### config.mk
export PLATFORM = asap7
export DESIGN_NAME = cmp_hyst_sched
export DESIGN_NICKNAME = d
export VERILOG_FILES = /design/src/rtl/cmp_hyst_sched.sv
export SDC_FILE = /design/constraint.sdc
export NUM_CORES = 1
export LEC_CHECK = 0
export BUFFER_PORTS_ARGS = -buffer_cell BUFx2_ASAP7_75t_R
export CAP_MARGIN = 5
export CORE_MARGIN = 1.5
export CORE_UTILIZATION = 62
export CORNER = TC
export DETAILED_ROUTE_END_ITERATION = 8
export PLACE_DENSITY = 0.88
export SYNTH_ARGS = -nofsm -noshare
export SYNTH_HDL_FRONTEND = slang
export SYNTH_SLANG_ARGS = --single-unit
### constraint.sdc
# times in ps, capacitances in fF
create_clock -name clk -period 490 [get_ports clk]
set_clock_uncertainty 10 [all_clocks]
set_input_delay 98 -clock clk [delete_from_list [all_inputs] [get_ports clk]]
set_output_delay 98 -clock clk [all_outputs]
set_load 1 [all_outputs]
### src/rtl/cmp_hyst_sched.sv
// cmp_hyst_sched: schedules per-channel hysteresis compares onto one shared
// IEEE-754 single comparator. A start latches all values and thresholds,
// issues one operand pair per cycle, tracks the in-flight results through a
// CMP_LAT-deep valid/index pipe, and commits every channel state at once
// together with a one-cycle done_sig pulse.
// Optional build macro: CMP_SCHED_THCHK_EN adds a per-channel threshold
// sanity compare (hi > lo) and the th_err output.

`ifndef SINGLE
`define SINGLE 32
`endif

module cmp_hyst_sched #(
    parameter int CH      = 4,
    parameter int W       = `SINGLE,
    parameter int CMP_LAT = 1
) (
    input  logic            clk,
    input  logic            rst,
    input  logic            sta,
    input  logic [CH*W-1:0] val_in,
    input  logic [CH*W-1:0] hi_th,
    input  logic [CH*W-1:0] lo_th,
    output logic [W-1:0]    cmp_a,
    output logic [W-1:0]    cmp_b,
    input  logic            cmp_agb,
    input  logic            cmp_alb,
    output logic [CH-1:0]   state_out,
`ifdef CMP_SCHED_THCHK_EN
    output logic [CH-1:0]   th_err,
`endif
    output logic            busy,
    output logic            done_sig
);

`ifdef CMP_SCHED_THCHK_EN
    localparam int NSUB = 3;
`else
    localparam int NSUB = 2;
`endif
    localparam int              CH_W     = (CH > 1) ? $clog2(CH) : 1;
    localparam logic [1:0]      LAST_SUB = 2'(NSUB - 1);
    localparam logic [CH_W-1:0] LAST_CH  = CH_W'(CH - 1);

    typedef enum logic [1:0] {IDLE, ISSUE, DRAIN, FIN} state_t;

    state_t          r_state;
    state_t          w_next;
    logic [CH*W-1:0] r_val;
    logic [CH*W-1:0] r_hi;
    logic [CH*W-1:0] r_lo;
    logic [CH_W-1:0] r_ch;
    logic [1:0]      r_sub;
    logic [W-1:0]    r_cmp_a;
    logic [W-1:0]    r_cmp_b;
    logic [W-1:0]    w_op_a;
    logic [W-1:0]    w_op_b;
    logic            r_pv   [CMP_LAT];
    logic [CH_W-1:0] r_pch  [CMP_LAT];
    logic [1:0]      r_psub [CMP_LAT];
    logic [CH-1:0]   r_gt;
    logic [CH-1:0]   r_lt;
    logic [CH-1:0]   r_state_out;
    logic [CH-1:0]   w_commit;
    logic            r_done;
    logic            w_accept;
    logic            w_last_issue;
    logic            w_cap_vld;
    logic [CH_W-1:0] w_cap_ch;
    logic [1:0]      w_cap_sub;
    logic            w_last_cap;
`ifdef CMP_SCHED_THCHK_EN
    logic [CH-1:0]   r_thok;
    logic [CH-1:0]   r_th_err;
`endif

    // A start is only honoured in IDLE; anything else (including FIN) drops it.
    assign w_accept     = (r_state == IDLE) && sta;
    assign w_last_issue = (r_state == ISSUE) && (r_ch == LAST_CH) && (r_sub == LAST_SUB);

    // The oldest pipe stage lines up with the comparator result on this cycle.
    assign w_cap_vld  = r_pv[CMP_LAT-1];
    assign w_cap_ch   = r_pch[CMP_LAT-1];
    assign w_cap_sub  = r_psub[CMP_LAT-1];
    assign w_last_cap = w_cap_vld && (w_cap_ch == LAST_CH) && (w_cap_sub == LAST_SUB);

    // State register.
    always_ff @(posedge clk or negedge rst) begin
        // NOTE: every clocked register uses <= so all flops see pre-edge values.
        if (!rst) r_state <= IDLE;
        else      r_state <= w_next;
    end

    // Next-state decode.
    always_comb begin
        // NOTE: default first so no path leaves w_next unassigned (no latch).
        w_next = r_state;
        case (r_state)
            IDLE:    if (sta)          w_next = ISSUE;
            ISSUE:   if (w_last_issue) w_next = DRAIN;
            DRAIN:   if (w_last_cap)   w_next = FIN;
            FIN:                       w_next = IDLE;
            default:                   w_next = IDLE;
        endcase
    end

    // Operand pair selected by the issue counters (channel, sub-pair).
    always_comb begin
        w_op_a = r_val[r_ch*W +: W];
        w_op_b = r_hi[r_ch*W +: W];
        case (r_sub)
            2'd1: w_op_b = r_lo[r_ch*W +: W];
`ifdef CMP_SCHED_THCHK_EN
            2'd2: begin
                w_op_a = r_hi[r_ch*W +: W];
                w_op_b = r_lo[r_ch*W +: W];
            end
`endif
            default: ;
        endcase
    end

    // Input latch at start, then one registered operand pair per ISSUE cycle.
    always_ff @(posedge clk or negedge rst) begin
        if (!rst) begin
            r_val   <= '0;
            r_hi    <= '0;
            r_lo    <= '0;
            r_ch    <= '0;
            r_sub   <= '0;
            r_cmp_a <= '0;
            r_cmp_b <= '0;
        end else if (w_accept) begin
            r_val <= val_in;
            r_hi  <= hi_th;
            r_lo  <= lo_th;
            r_ch  <= '0;
            r_sub <= '0;
        end else if (r_state == ISSUE) begin
            r_cmp_a <= w_op_a;
            r_cmp_b <= w_op_b;
            if (r_sub == LAST_SUB) begin
                r_sub <= '0;
                r_ch  <= r_ch + 1'b1;
            end else begin
                r_sub <= r_sub + 1'b1;
            end
        end
    end

    // Valid/index pipe tracking each issued pair until its result arrives.
    always_ff @(posedge clk or negedge rst) begin
        // NOTE: the pipe array is reset so a mid-run reset leaves nothing in flight.
        if (!rst) begin
            for (int s = 0; s < CMP_LAT; s++) begin
                r_pv[s]   <= 1'b0;
                r_pch[s]  <= '0;
                r_psub[s] <= '0;
            end
        end else begin
            r_pv[0]   <= (r_state == ISSUE);
            r_pch[0]  <= r_ch;
            r_psub[0] <= r_sub;
            for (int s = 1; s < CMP_LAT; s++) begin
                r_pv[s]   <= r_pv[s-1];
                r_pch[s]  <= r_pch[s-1];
                r_psub[s] <= r_psub[s-1];
            end
        end
    end

    // Result capture: hi-compare keeps A>B, lo-compare keeps A<B.
    always_ff @(posedge clk or negedge rst) begin
        if (!rst) begin
            r_gt <= '0;
            r_lt <= '0;
`ifdef CMP_SCHED_THCHK_EN
            r_thok <= '0;
`endif
        end else if (w_cap_vld) begin
            case (w_cap_sub)
                2'd0: r_gt[w_cap_ch] <= cmp_agb;
                2'd1: r_lt[w_cap_ch] <= cmp_alb;
`ifdef CMP_SCHED_THCHK_EN
                2'd2: r_thok[w_cap_ch] <= cmp_agb;
`endif
                default: ;
            endcase
        end
    end

    // Hysteresis update: set above hi, clear below lo, otherwise hold.
    always_comb begin
        w_commit = r_state_out;
        for (int i = 0; i < CH; i++) begin
            if (r_gt[i])      w_commit[i] = 1'b1;
            else if (r_lt[i]) w_commit[i] = 1'b0;
`ifdef CMP_SCHED_THCHK_EN
            // Inverted or equal thresholds make the decision meaningless.
            if (!r_thok[i]) w_commit[i] = r_state_out[i];
`endif
        end
    end

    // Commit all channels and pulse done in the FIN cycle's closing edge.
    always_ff @(posedge clk or negedge rst) begin
        if (!rst) begin
            r_state_out <= '0;
            r_done      <= 1'b0;
`ifdef CMP_SCHED_THCHK_EN
            r_th_err    <= '0;
`endif
        end else begin
            r_done <= (r_state == FIN);
            if (r_state == FIN) begin
                r_state_out <= w_commit;
`ifdef CMP_SCHED_THCHK_EN
                r_th_err    <= ~r_thok;
`endif
            end
        end
    end

    assign cmp_a     = r_cmp_a;
    assign cmp_b     = r_cmp_b;
    assign state_out = r_state_out;
    assign busy      = (r_state != IDLE);
    assign done_sig  = r_done;
`ifdef CMP_SCHED_THCHK_EN
    assign th_err    = r_th_err;
`endif

endmodule

==> reports/qor.yml, run 1 <==
worstSetupPathType: "reg -> reg"
clkTransAtPathRegs_ps: 20
drt-total-wl_mm: 8.39
portBuffers: 458
chipHeight_um: 26.2
maxSlewHeadroom: -0.0875
whs_ps: 5.72
ir_worst_vdd_mv: 6.68
rr_startpoint: "r_ch[0]"
initial_core_util: 0.629
route.detailed.drc: 0
ant_nets: 0
finalInstanceArea_um2: 395
nets: 3524
hold_viol: 0
critPathCaptureType: "register"
area_delta_synth_final_pct: 18.2
route.m3.wl_mm: 3.90
reg2regPathDepth: 5
powerDensity_mw_per_mm2: 15100
crit_fanout: 164
synth.top_cells.by_area: "DFFASRHQNx1, AO21x1, OA211x2"
fin_tns_setup_ps: 0
min_period_ps: 451
outcome: "finished, violations left"
tritoncts: "built"
grt_overflow_total: 0
netlist_instances: 2317
diodes: 0
cap_violations: 0
synth_top_area_share: 0.535
wl_m4_mm: 1.42
yosysWarnings: 1
hold_path_class: "in -> reg"
r2r_slack_ps: 39
violations: "max-slew violations"
cts_made_buffers: 26
grt_max_degree: 246
placed_area_um2: 383
synth_largest_area_cell: "DFFASRHQNx1"
drt-initial-drc-count: 907
max_freq_mhz: 2220
cts-root-buf: "BUFx8"
worst_r2r_endpoint: "cmp_b[0]"
syn_avg_cell_area_um2: 0.144
coreArea_um2: 532
rsz0062_at_grt: "no"
min_to: "r_val[1]"
die_w_um: 26.2
hpwl_mm: 5.91
htreeDepth: 1
finalWeightedCongestion: 0.608
setup_viol: 0
worst_setup_path_start_kind: "register"
yosys_register_bits: 472
p_leak_nw: 257
via_count: 24900
post_synth_num_cell_types: 25
fp.dieArea_um2: 687
drv_slew: 67
cp.arrival_ps: 526
firstDrtPassIters: 4
synth_area_um2: 334
rows: 85
layout-drive-gt1-share: 0.317
whs_path_depth: 2
ios: 459
finalCritPeriodShare: 0.921
wl_per_cell_um: 2.52
clock_latency_ps: 101
grt_pass1_wl_mm: 12.6
grt_pass1_vias: 22400
avgViaCountPerCell: 7.49
wl_m2_mm: 2.49
n_fill_cell: 2555
ys_seq_area_frac: 0.535
final_core_util: 0.743
clockBufferDepth: 3
numClockSinks: 472
min-delay-start: "val_in[1]"
crit_required_ps: 565
cts_setup_buffers: 0
grt_usage: 0.143
mostFrequentLayoutCells: "DFFASRHQNx1, TIEHIx1, BUFx2"
worstMarginPinSlew_ps: 348
==> synth_stat cells (all sizes together) <==
cell type	n
OR3	67
OR2	1
OR5	6
NOR2	198
OA211	193
TIEHI	1
NAND2	198
OA21	73
OAI21	2
AO21	457
AND2	192
INV	279
BUF	169
DFFASRHQN	472
AOI21	2
XNOR2	1
AND3	2
OR4	1
AND5	3
==> power breakdown <==
part	switching, mW	total, mW	internal, mW
sequential	0.320	2.26	1.94
combinational	1.38	2.87	1.49
clock	0.402	0.854	0.453
total	2.10	5.98	3.88
==> state kept, by name, summed over array words and instances (netlist names) <==
signal / cells
cmp_a: 32
cmp_b: 32
done_sig: 1
r_ch: 2
r_gt: 4
r_hi: 128
r_lo: 128
r_lt: 4
r_pch: 2
r_psub: 2
r_pv: 1
r_state: 2
r_sub: 2
r_val: 128
state_out: 4
==> worst max-delay path, stage by stage, from the launching register on <==
cell and delay, ps:
DFFASRHQNx1 75, BUFx24 43, BUFx24 43, OA211x2 88
AO21x1 35, OA211x2 38
==> layout make-up <==
type | count | area [um2] | share of cell area
sequential | 472 | 179 | 0.453
tie | 472 | 20.6 | 0.0522
timing repair buffer | 488 | 37.9 | 0.0959
tap | 170 | 4.96 | 0.0125
clock inverter | 9 | 0.700 | 0.00177
inverter | 279 | 12.3 | 0.0311
multi-input combinational | 1396 | 129 | 0.327
clock buffer | 39 | 10.4 | 0.0264
==> worst max path at each step <==
stage / from / endpoint / slack (ps) / cells after the start
2_1_floorplan: sta / r_val[100] / 217 / 6
3_3_place_gp: sta / r_val[36] / 136 / 6
3_5_place_dp: sta / r_val[33] / 130 / 6
4_1_cts: r_state[1] / busy / 135 / 2
5_1_grt: r_ch[0] / cmp_b[0] / 80 / 5
6_report: r_ch[0] / cmp_b[0] / 39 / 5
==> cells by family (layout without fill, tap and decap cells) <==
logic type | after synthesis | after routing | share of synthesized area
AO/OA/AOI/OAI | 727 | 727 | 0.211
AND/OR/NAND/NOR | 668 | 668 | 0.176
buffers and inverters | 448 | 815 | 0.0776
other | 1 | 472 | 0.000131
XOR/XNOR | 1 | 1 | 0.000480
flip-flops | 472 | 472 | 0.535
==> metal layers <==
| metal | vias up | GRT usage | part of all wire |
|---|---|---|---|
| M5 | 8 | 0.0518 | 0.068 |
| M1 | 8702 | - | - |
| M6 | 4 | 0 | 0.00012 |
| M7 | - | 0 | 0 |
| M3 | 2458 | 0.277 | 0.46 |
| M2 | 13300 | 0.329 | 0.30 |
| M4 | 406 | 0.0532 | 0.17 |
==> timing repair <==
action,in CTS,in global routing
hold buffers,1,0
resized for setup,0,0
endpoints found under the hold margin,27,0
==> stage by stage <==
| step | cells | power [mW] | setup slack, ps |
|---|---|---|---|
| 3_3_place_gp | 3275 | 5.02 | 136 |
| 2_1_floorplan | 2788 | 4.65 | 217 |
| 3_5_place_dp | 3275 | 5.08 | 130 |
| 4_1_cts | 3324 | 5.93 | 135 |
| 6_report | 3325 | 5.98 | 38.9 |
| 5_1_grt | 3325 | 6.15 | 79.9 |
No activity file was read; power rests on OpenSTA's default activity.
==> inputs of run 2 (changes only) <==
- ABC_AREA: default -> 1
==> reports/qor.yml, run 2 <==
outcome: "completed"
ir_worst_vdd_mv: 8.13  # +22%
crit_start: "r_state[1]"
dpl_worst_slack_ps: 140  # +9.39 ps
clkTransAtPathRegs_ps: 22  # +2 ps
ant_nets: 0  # unchanged
diodes: 0  # unchanged
pwr-share-comb: 0.458  # -0.022
rows: 86  # +1.2%
yosys_register_bits: 472  # unchanged
max_freq_mhz: 2690  # +22%
n_fill_cell: 2561  # +0.23%
via_count: 24400  # -2.2%
min_period_ps: 371  # -79.8 ps
hold_viol: 0  # unchanged
syn_avg_cell_area_um2: 0.152  # +5.4%
min-delay-start: "hi_th[19]"
tritoncts: "built"
r2r_slack_ps: 119  # +80 ps
firstDrtPassIters: 4  # unchanged
fp.dieArea_um2: 700  # +1.8%
portBuffers: 458  # unchanged
rr_startpoint: "r_state[1]"
cp.arrival_ps: 437  # -89 ps
post_synth_num_cell_types: 23  # -8.0%
nets: 3465  # -1.7%
yosys-top-cells-count: "NOR2x1, DFFASRHQNx1, AO21x1, BUFx2, AOI21x1"
fin_tns_setup_ps: 0  # unchanged
synthArstFlopShare: 1.00  # unchanged
worstSetupPathType: "reg -> reg"
clkPwrFrac: 0.134  # -0.009
rsz0062_at_grt: "no"
intPower_mw: 3.55  # -8.6%
fin_ws_ps: 119  # +79.8 ps
synth-main-ff-cell: "DFFASRHQNx1"
worstMarginPinSlew_ps: 257  # -91.0 ps
critPathCaptureType: "register"
p_sw_mw: 2.37  # +13%
powerDensity_mw_per_mm2: 14700  # -3.2%
ys_seq_area_frac: 0.525  # -0.0106
yosysMostFrequentCell: "NOR2x1"
chipHeight_um: 26.4  # +0.89%
clockBufferDepth: 3  # unchanged
finalCritPeriodShare: 0.758  # -0.163
grt_overflow_total: 0  # unchanged
crit_required_ps: 556  # -9 ps
avgViaCountPerCell: 7.46  # -0.44%
cap_violations: 0  # unchanged
hold_path_class: "in -> reg"
coreArea_um2: 544  # +2.4%
yosysWarnings: 1  # unchanged
cts-root-buf: "BUFx8"
synth_largest_area_cell: "DFFASRHQNx1"
mostFrequentLayoutCells: "NOR2x1, DFFASRHQNx1, TIEHIx1"
whs_path_depth: 2  # unchanged
layout-drive-gt1-share: 0.210  # -0.107
clock_latency_ps: 101  # about the same
synth_top_area_share: 0.525  # -0.0106
netlist_instances: 2243  # -3.2%
synth_area_um2: 341  # +2.0%
grt_pass1_wl_mm: 12.6  # about the same
multi_input_area_um2: 144  # +11%
grt_usage: 0.140  # -0.00315
wl_per_cell_um: 2.58  # +2.4%
cts_made_buffers: 25  # -3.8%
drt-total-wl_mm: 8.43  # +0.56%
area_delta_synth_final_pct: 18.4
crit_fanout: 128  # -22%
setup_viol: 0  # unchanged
hpwl_mm: 6.22  # +5.2%
grt_max_degree: 142  # -42%
initial_core_util: 0.626  # -0.00209
worst_setup_path_start_kind: "register"
ios: 459  # unchanged
grt_pass1_vias: 21900  # -2.5%
seqCellArea_um2: 179  # unchanged
htreeDepth: 1  # unchanged
p_leak_nw: 244  # -5.0%
switching_share: 0.400  # +0.0494
reg_top3: "r_hi (128), r_lo (128), r_val (128)"
cts_resized: 0  # unchanged
maxSlewHeadroom: 0.197  # +0.285
drv_slew: 0  # -100%
reg2regPathDepth: 5  # unchanged
die_w_um: 26.4  # +0.89%
finalWeightedCongestion: 0.596  # -2.0%
min_to: "r_hi[19]"
drt-initial-drc-count: 705  # -22%
worst_r2r_endpoint: "r_val[48]"
synth.top_cells.by_area: "DFFASRHQNx1, NOR2x1, AO21x1"
numClockSinks: 472  # unchanged
layout_commonest_cell: "NOR2x1"
p_seq_frac: 0.408  # +0.031
route.detailed.drc: 0  # unchanged
==> run 2: cell count changes after synthesis, moves of 41 or more <==
cell | previous run | this run
NOR2x1 | 198 | 513
OR3x1 | 67 | 12
AND2x2 | 192 | 63
OA21x2 | 73 | 32
OAI21x1 | 2 | 92
NAND2x1 | 198 | 95
AOI211x1 | 0 | 62
OA211x2 | 193 | 0
INVx1 | 275 | 124
AOI21x1 | 2 | 137
==> run 2: cell families after synthesis <==
logic type	count (synthesis)	synth area share
AND/OR/NAND/NOR	689	0.177
XOR/XNOR	1	0.000470
AO/OA/AOI/OAI	788	0.245
other	1	0.000128
flip-flops	472	0.525
buffers and inverters	292	0.0527
==> run 2: critical path, cell delays in order (launching register included) <==
cell	delay (ps)
DFFASRHQNx1	86
NAND2x2	32
NOR2x2	49
BUFx24	55
NOR2x1	26
AO21x1	23
==> run 2: cell type report <==
cell class	instances	share of cell area
sequential	472	0.443
multi-input combinational	1478	0.357
timing repair buffer	501	0.0975
tie	472	0.0512
clock buffer	34	0.0223
inverter	126	0.0139
tap	172	0.0124
clock inverter	11	0.00253
==> run 2: worst max-delay path by stage <==
stage	to	cells past startpoint
2_1_floorplan	r_ch[1]	7
3_3_place_gp	r_hi[124]	6
3_5_place_dp	r_hi[122]	6
4_1_cts	busy	2
5_1_grt	cmp_a[16]	6
6_report	r_val[48]	5
==> run 2: what timing repair did <==
item	in CTS	in global routing
endpoints found under the setup margin	0	0
hold endpoints to repair	19	2
hold buffers	1	2
setup buffers	0	0
==> run 2: through the flow <==
step	instance area, um2	power, mW	hold slack [ps]	cells	util
CTS	403	5.89	1.01	3264	0.741
detailed placement	393	5.10	48.0	3218	0.723
global route	404	6.09	0.103	3266	0.742
floorplan	362	4.65	46.4	2714	-
finish	404	5.92	4.00	3266	0.742
global placement	393	5.04	48.1	3218	0.723
==> run 2: metal layers <==
layer / track usage / routed length (um) / vias to the layer above
M6: 0 / 0 / 0
M5: 0.0399 / 437 / 2
M7: 0 / 0 / -
M4: 0.0458 / 1440 / 331
M3: 0.279 / 4030 / 2253
M1: - / - / 8542
M2: 0.327 / 2520 / 13200
==> run 2: power by group through the flow <==
stage / registers [mW] / logic [mW] / clock network, mW
2_1_floorplan: 2.37 / 2.28 / 0
3_3_place_gp: 2.42 / 2.62 / 0
3_5_place_dp: 2.43 / 2.67 / 0
4_1_cts: 2.41 / 2.69 / 0.793
5_1_grt: 2.44 / 2.82 / 0.824
6_report: 2.41 / 2.71 / 0.793
==> inputs of run 3 (changes only) <==
- CORE_UTILIZATION: 62 -> 52
- PLACE_DENSITY: 0.88 -> 0.79
- clock period: 490 -> 340 ps (I/O delays scaled with it)
==> reports/qor.yml, run 3 (synthesis results as in run 2) <==
outcome: "completed"
placed_area_um2: 398  # +1.1%
diodes: 0  # unchanged
chipHeight_um: 28.6  # +8.2%
hold_viol: 0  # unchanged
hpwl_mm: 6.79  # +9.1%
powerDensity_mw_per_mm2: 19200  # +31%
use_m3: 0.310  # +0.0303
finalNonFillerCells: 4117  # +26%
crit_fanout: 66  # -48%
grt-busiest-layer: "M2"
htreeDepth: 1  # unchanged
cts_resized: 0  # unchanged
grt_usage: 0.146  # +0.00560
drt-initial-drc-count: 833  # +18%
critPathSlowestCell: "DFFASRHQNx1"
numPlacedInstances: 3301  # +2.6%
r2r_slack_ps: 2  # -117 ps
die_w_um: 28.6  # +8.2%
mostFrequentLayoutCells: "BUFx2, NOR2x1, DFFASRHQNx1, TIEHIx1, AO21x1"
cts_made_buffers: 26  # +4.0%
initial_core_util: 0.526  # -0.101
clockBufferDepth: 3  # unchanged
fp.dieArea_um2: 818  # +17%
crit_chain: "NAND2x1, BUFx24, AOI21x1, AOI22x1"
ir_worst_vdd_mv: 8.30  # +2.1%
endpoint: "cmp_a[27]"
ant_nets: 0  # unchanged
tritoncts: "built"
fin_tns_setup_ps: 0  # unchanged
avgViaCountPerCell: 7.09  # -4.9%
cp.arrival_ps: 395  # -42 ps
fin_ws_ps: 1.95  # -117 ps
cts-root-buf: "BUFx8"
hold_path_class: "in -> reg"
grt_overflow_total: 0  # unchanged
area_delta_synth_final_pct: 36.1
dpl_worst_slack_ps: 33.0  # -107 ps
grt_pass1_wl_mm: 15.3  # +22%
layout_commonest_cell: "BUFx2"
route.detailed.drc: 0  # unchanged
finalWeightedCongestion: 0.606  # +1.7%
grt.m2_usage: 0.318  # -0.00946
wl_per_cell_um: 2.54  # -1.5%
finalInstanceArea_um2: 464  # +15%
coreArea_um2: 648  # +19%
cap_violations: 0  # unchanged
worst_r2r_endpoint: "cmp_a[27]"
clock_latency_ps: 101  # about the same
reg2regPathDepth: 4  # -1
max_freq_mhz: 2960  # +9.8%
rsz0062_at_grt: "no"
clkTransAtPathRegs_ps: 17  # -5 ps
critPathMaxStageDelay_ps: 87  # about the same
p_leak_nw: 301  # +23%
critPathCaptureType: "register"
setup_viol: 0  # unchanged
portBuffers: 458  # unchanged
drv_slew: 0  # unchanged
worst_setup_path_start_kind: "register"
worstSetupPathType: "reg -> reg"
drt-total-wl_mm: 10.5  # +24%
finalCritPeriodShare: 0.994  # +0.237
layout-drive-gt1-share: 0.370  # +0.160
nets: 4252  # +23%
numClockSinks: 472  # unchanged
min_period_ps: 338  # -33.2 ps
grt_use_m4: 0.0525  # +0.00664
rr_startpoint: "r_state[1]"
power_mw: 8.90  # +50%
via_count: 29200  # +20%
maxSlewHeadroom: 0.288  # +0.0907
crit_start: "r_state[1]"
worstMarginPinSlew_ps: 228  # -29.0 ps
crit_required_ps: 397  # -159 ps
grt_max_degree: 104  # -27%
ios: 459  # unchanged
firstDrtPassIters: 4  # unchanged
reg_top3: "r_hi (128), r_lo (128), r_val (128)"
grt_pass1_vias: 26400  # +21%
rows: 94  # +9.3%
==> run 3: worst min-delay path by stage <==
stage,from,end,cells after the start
floorplan,rst,cmp_a[0],0
global placement,cmp_a[29],cmp_a[29],1
detailed placement,cmp_a[18],cmp_a[18],1
CTS,lo_th[120],r_lo[120],2
global route,val_in[81],r_val[81],3
finish,val_in[81],r_val[81],3
==> run 3: critical path: cells and delay by family (launching register included) <==
kind | cells | cell delay (ps)
buf+inv | 1 | 40
flops | 1 | 87
simple gates | 1 | 43
compound gates | 2 | 62
==> run 3: cell type report <==
cell class / count / area (um2)
Multi-Input combinational cell: 1478 / 144
Clock buffer: 41 / 9.81
Tie cell: 472 / 20.6
Inverter: 126 / 5.63
Sequential cell: 472 / 179
Clock inverter: 5 / 0.437
Fill cell: 2669 / 184
Timing Repair Buffer: 1287 / 97.8
Tap cell: 236 / 6.88
==> run 3: power by group <==
group	internal [mW]	switching, mW
combinational	1.88	2.32
sequential	2.80	0.715
clock	0.600	0.581
total	5.29	3.62
==> run 3: routing by layer <==
| metal | share of wire | routed length (um) |
|---|---|---|
| M2 | 0.28 | 2980 |
| M3 | 0.51 | 5350 |
| M4 | 0.16 | 1720 |
| M5 | 0.040 | 418 |
| M6 | 0.00029 | 3 |
| M7 | 0 | 0 |
==> run 3: through the flow <==
step,util,hold slack [ps]
final,0.716,5.00
after CTS,0.705,-20.2
after detailed placement,0.613,48.3
after floorplan,-,36.8
after global routing,0.716,0.294
after global placement,0.613,48.2
==> run 3: repair_timing <==
item | in CTS | in global routing
hold endpoints to repair | 434 | 56
hold buffers | 670 | 98
setup buffers | 0 | 2
endpoints found under the setup margin | 0 | 5
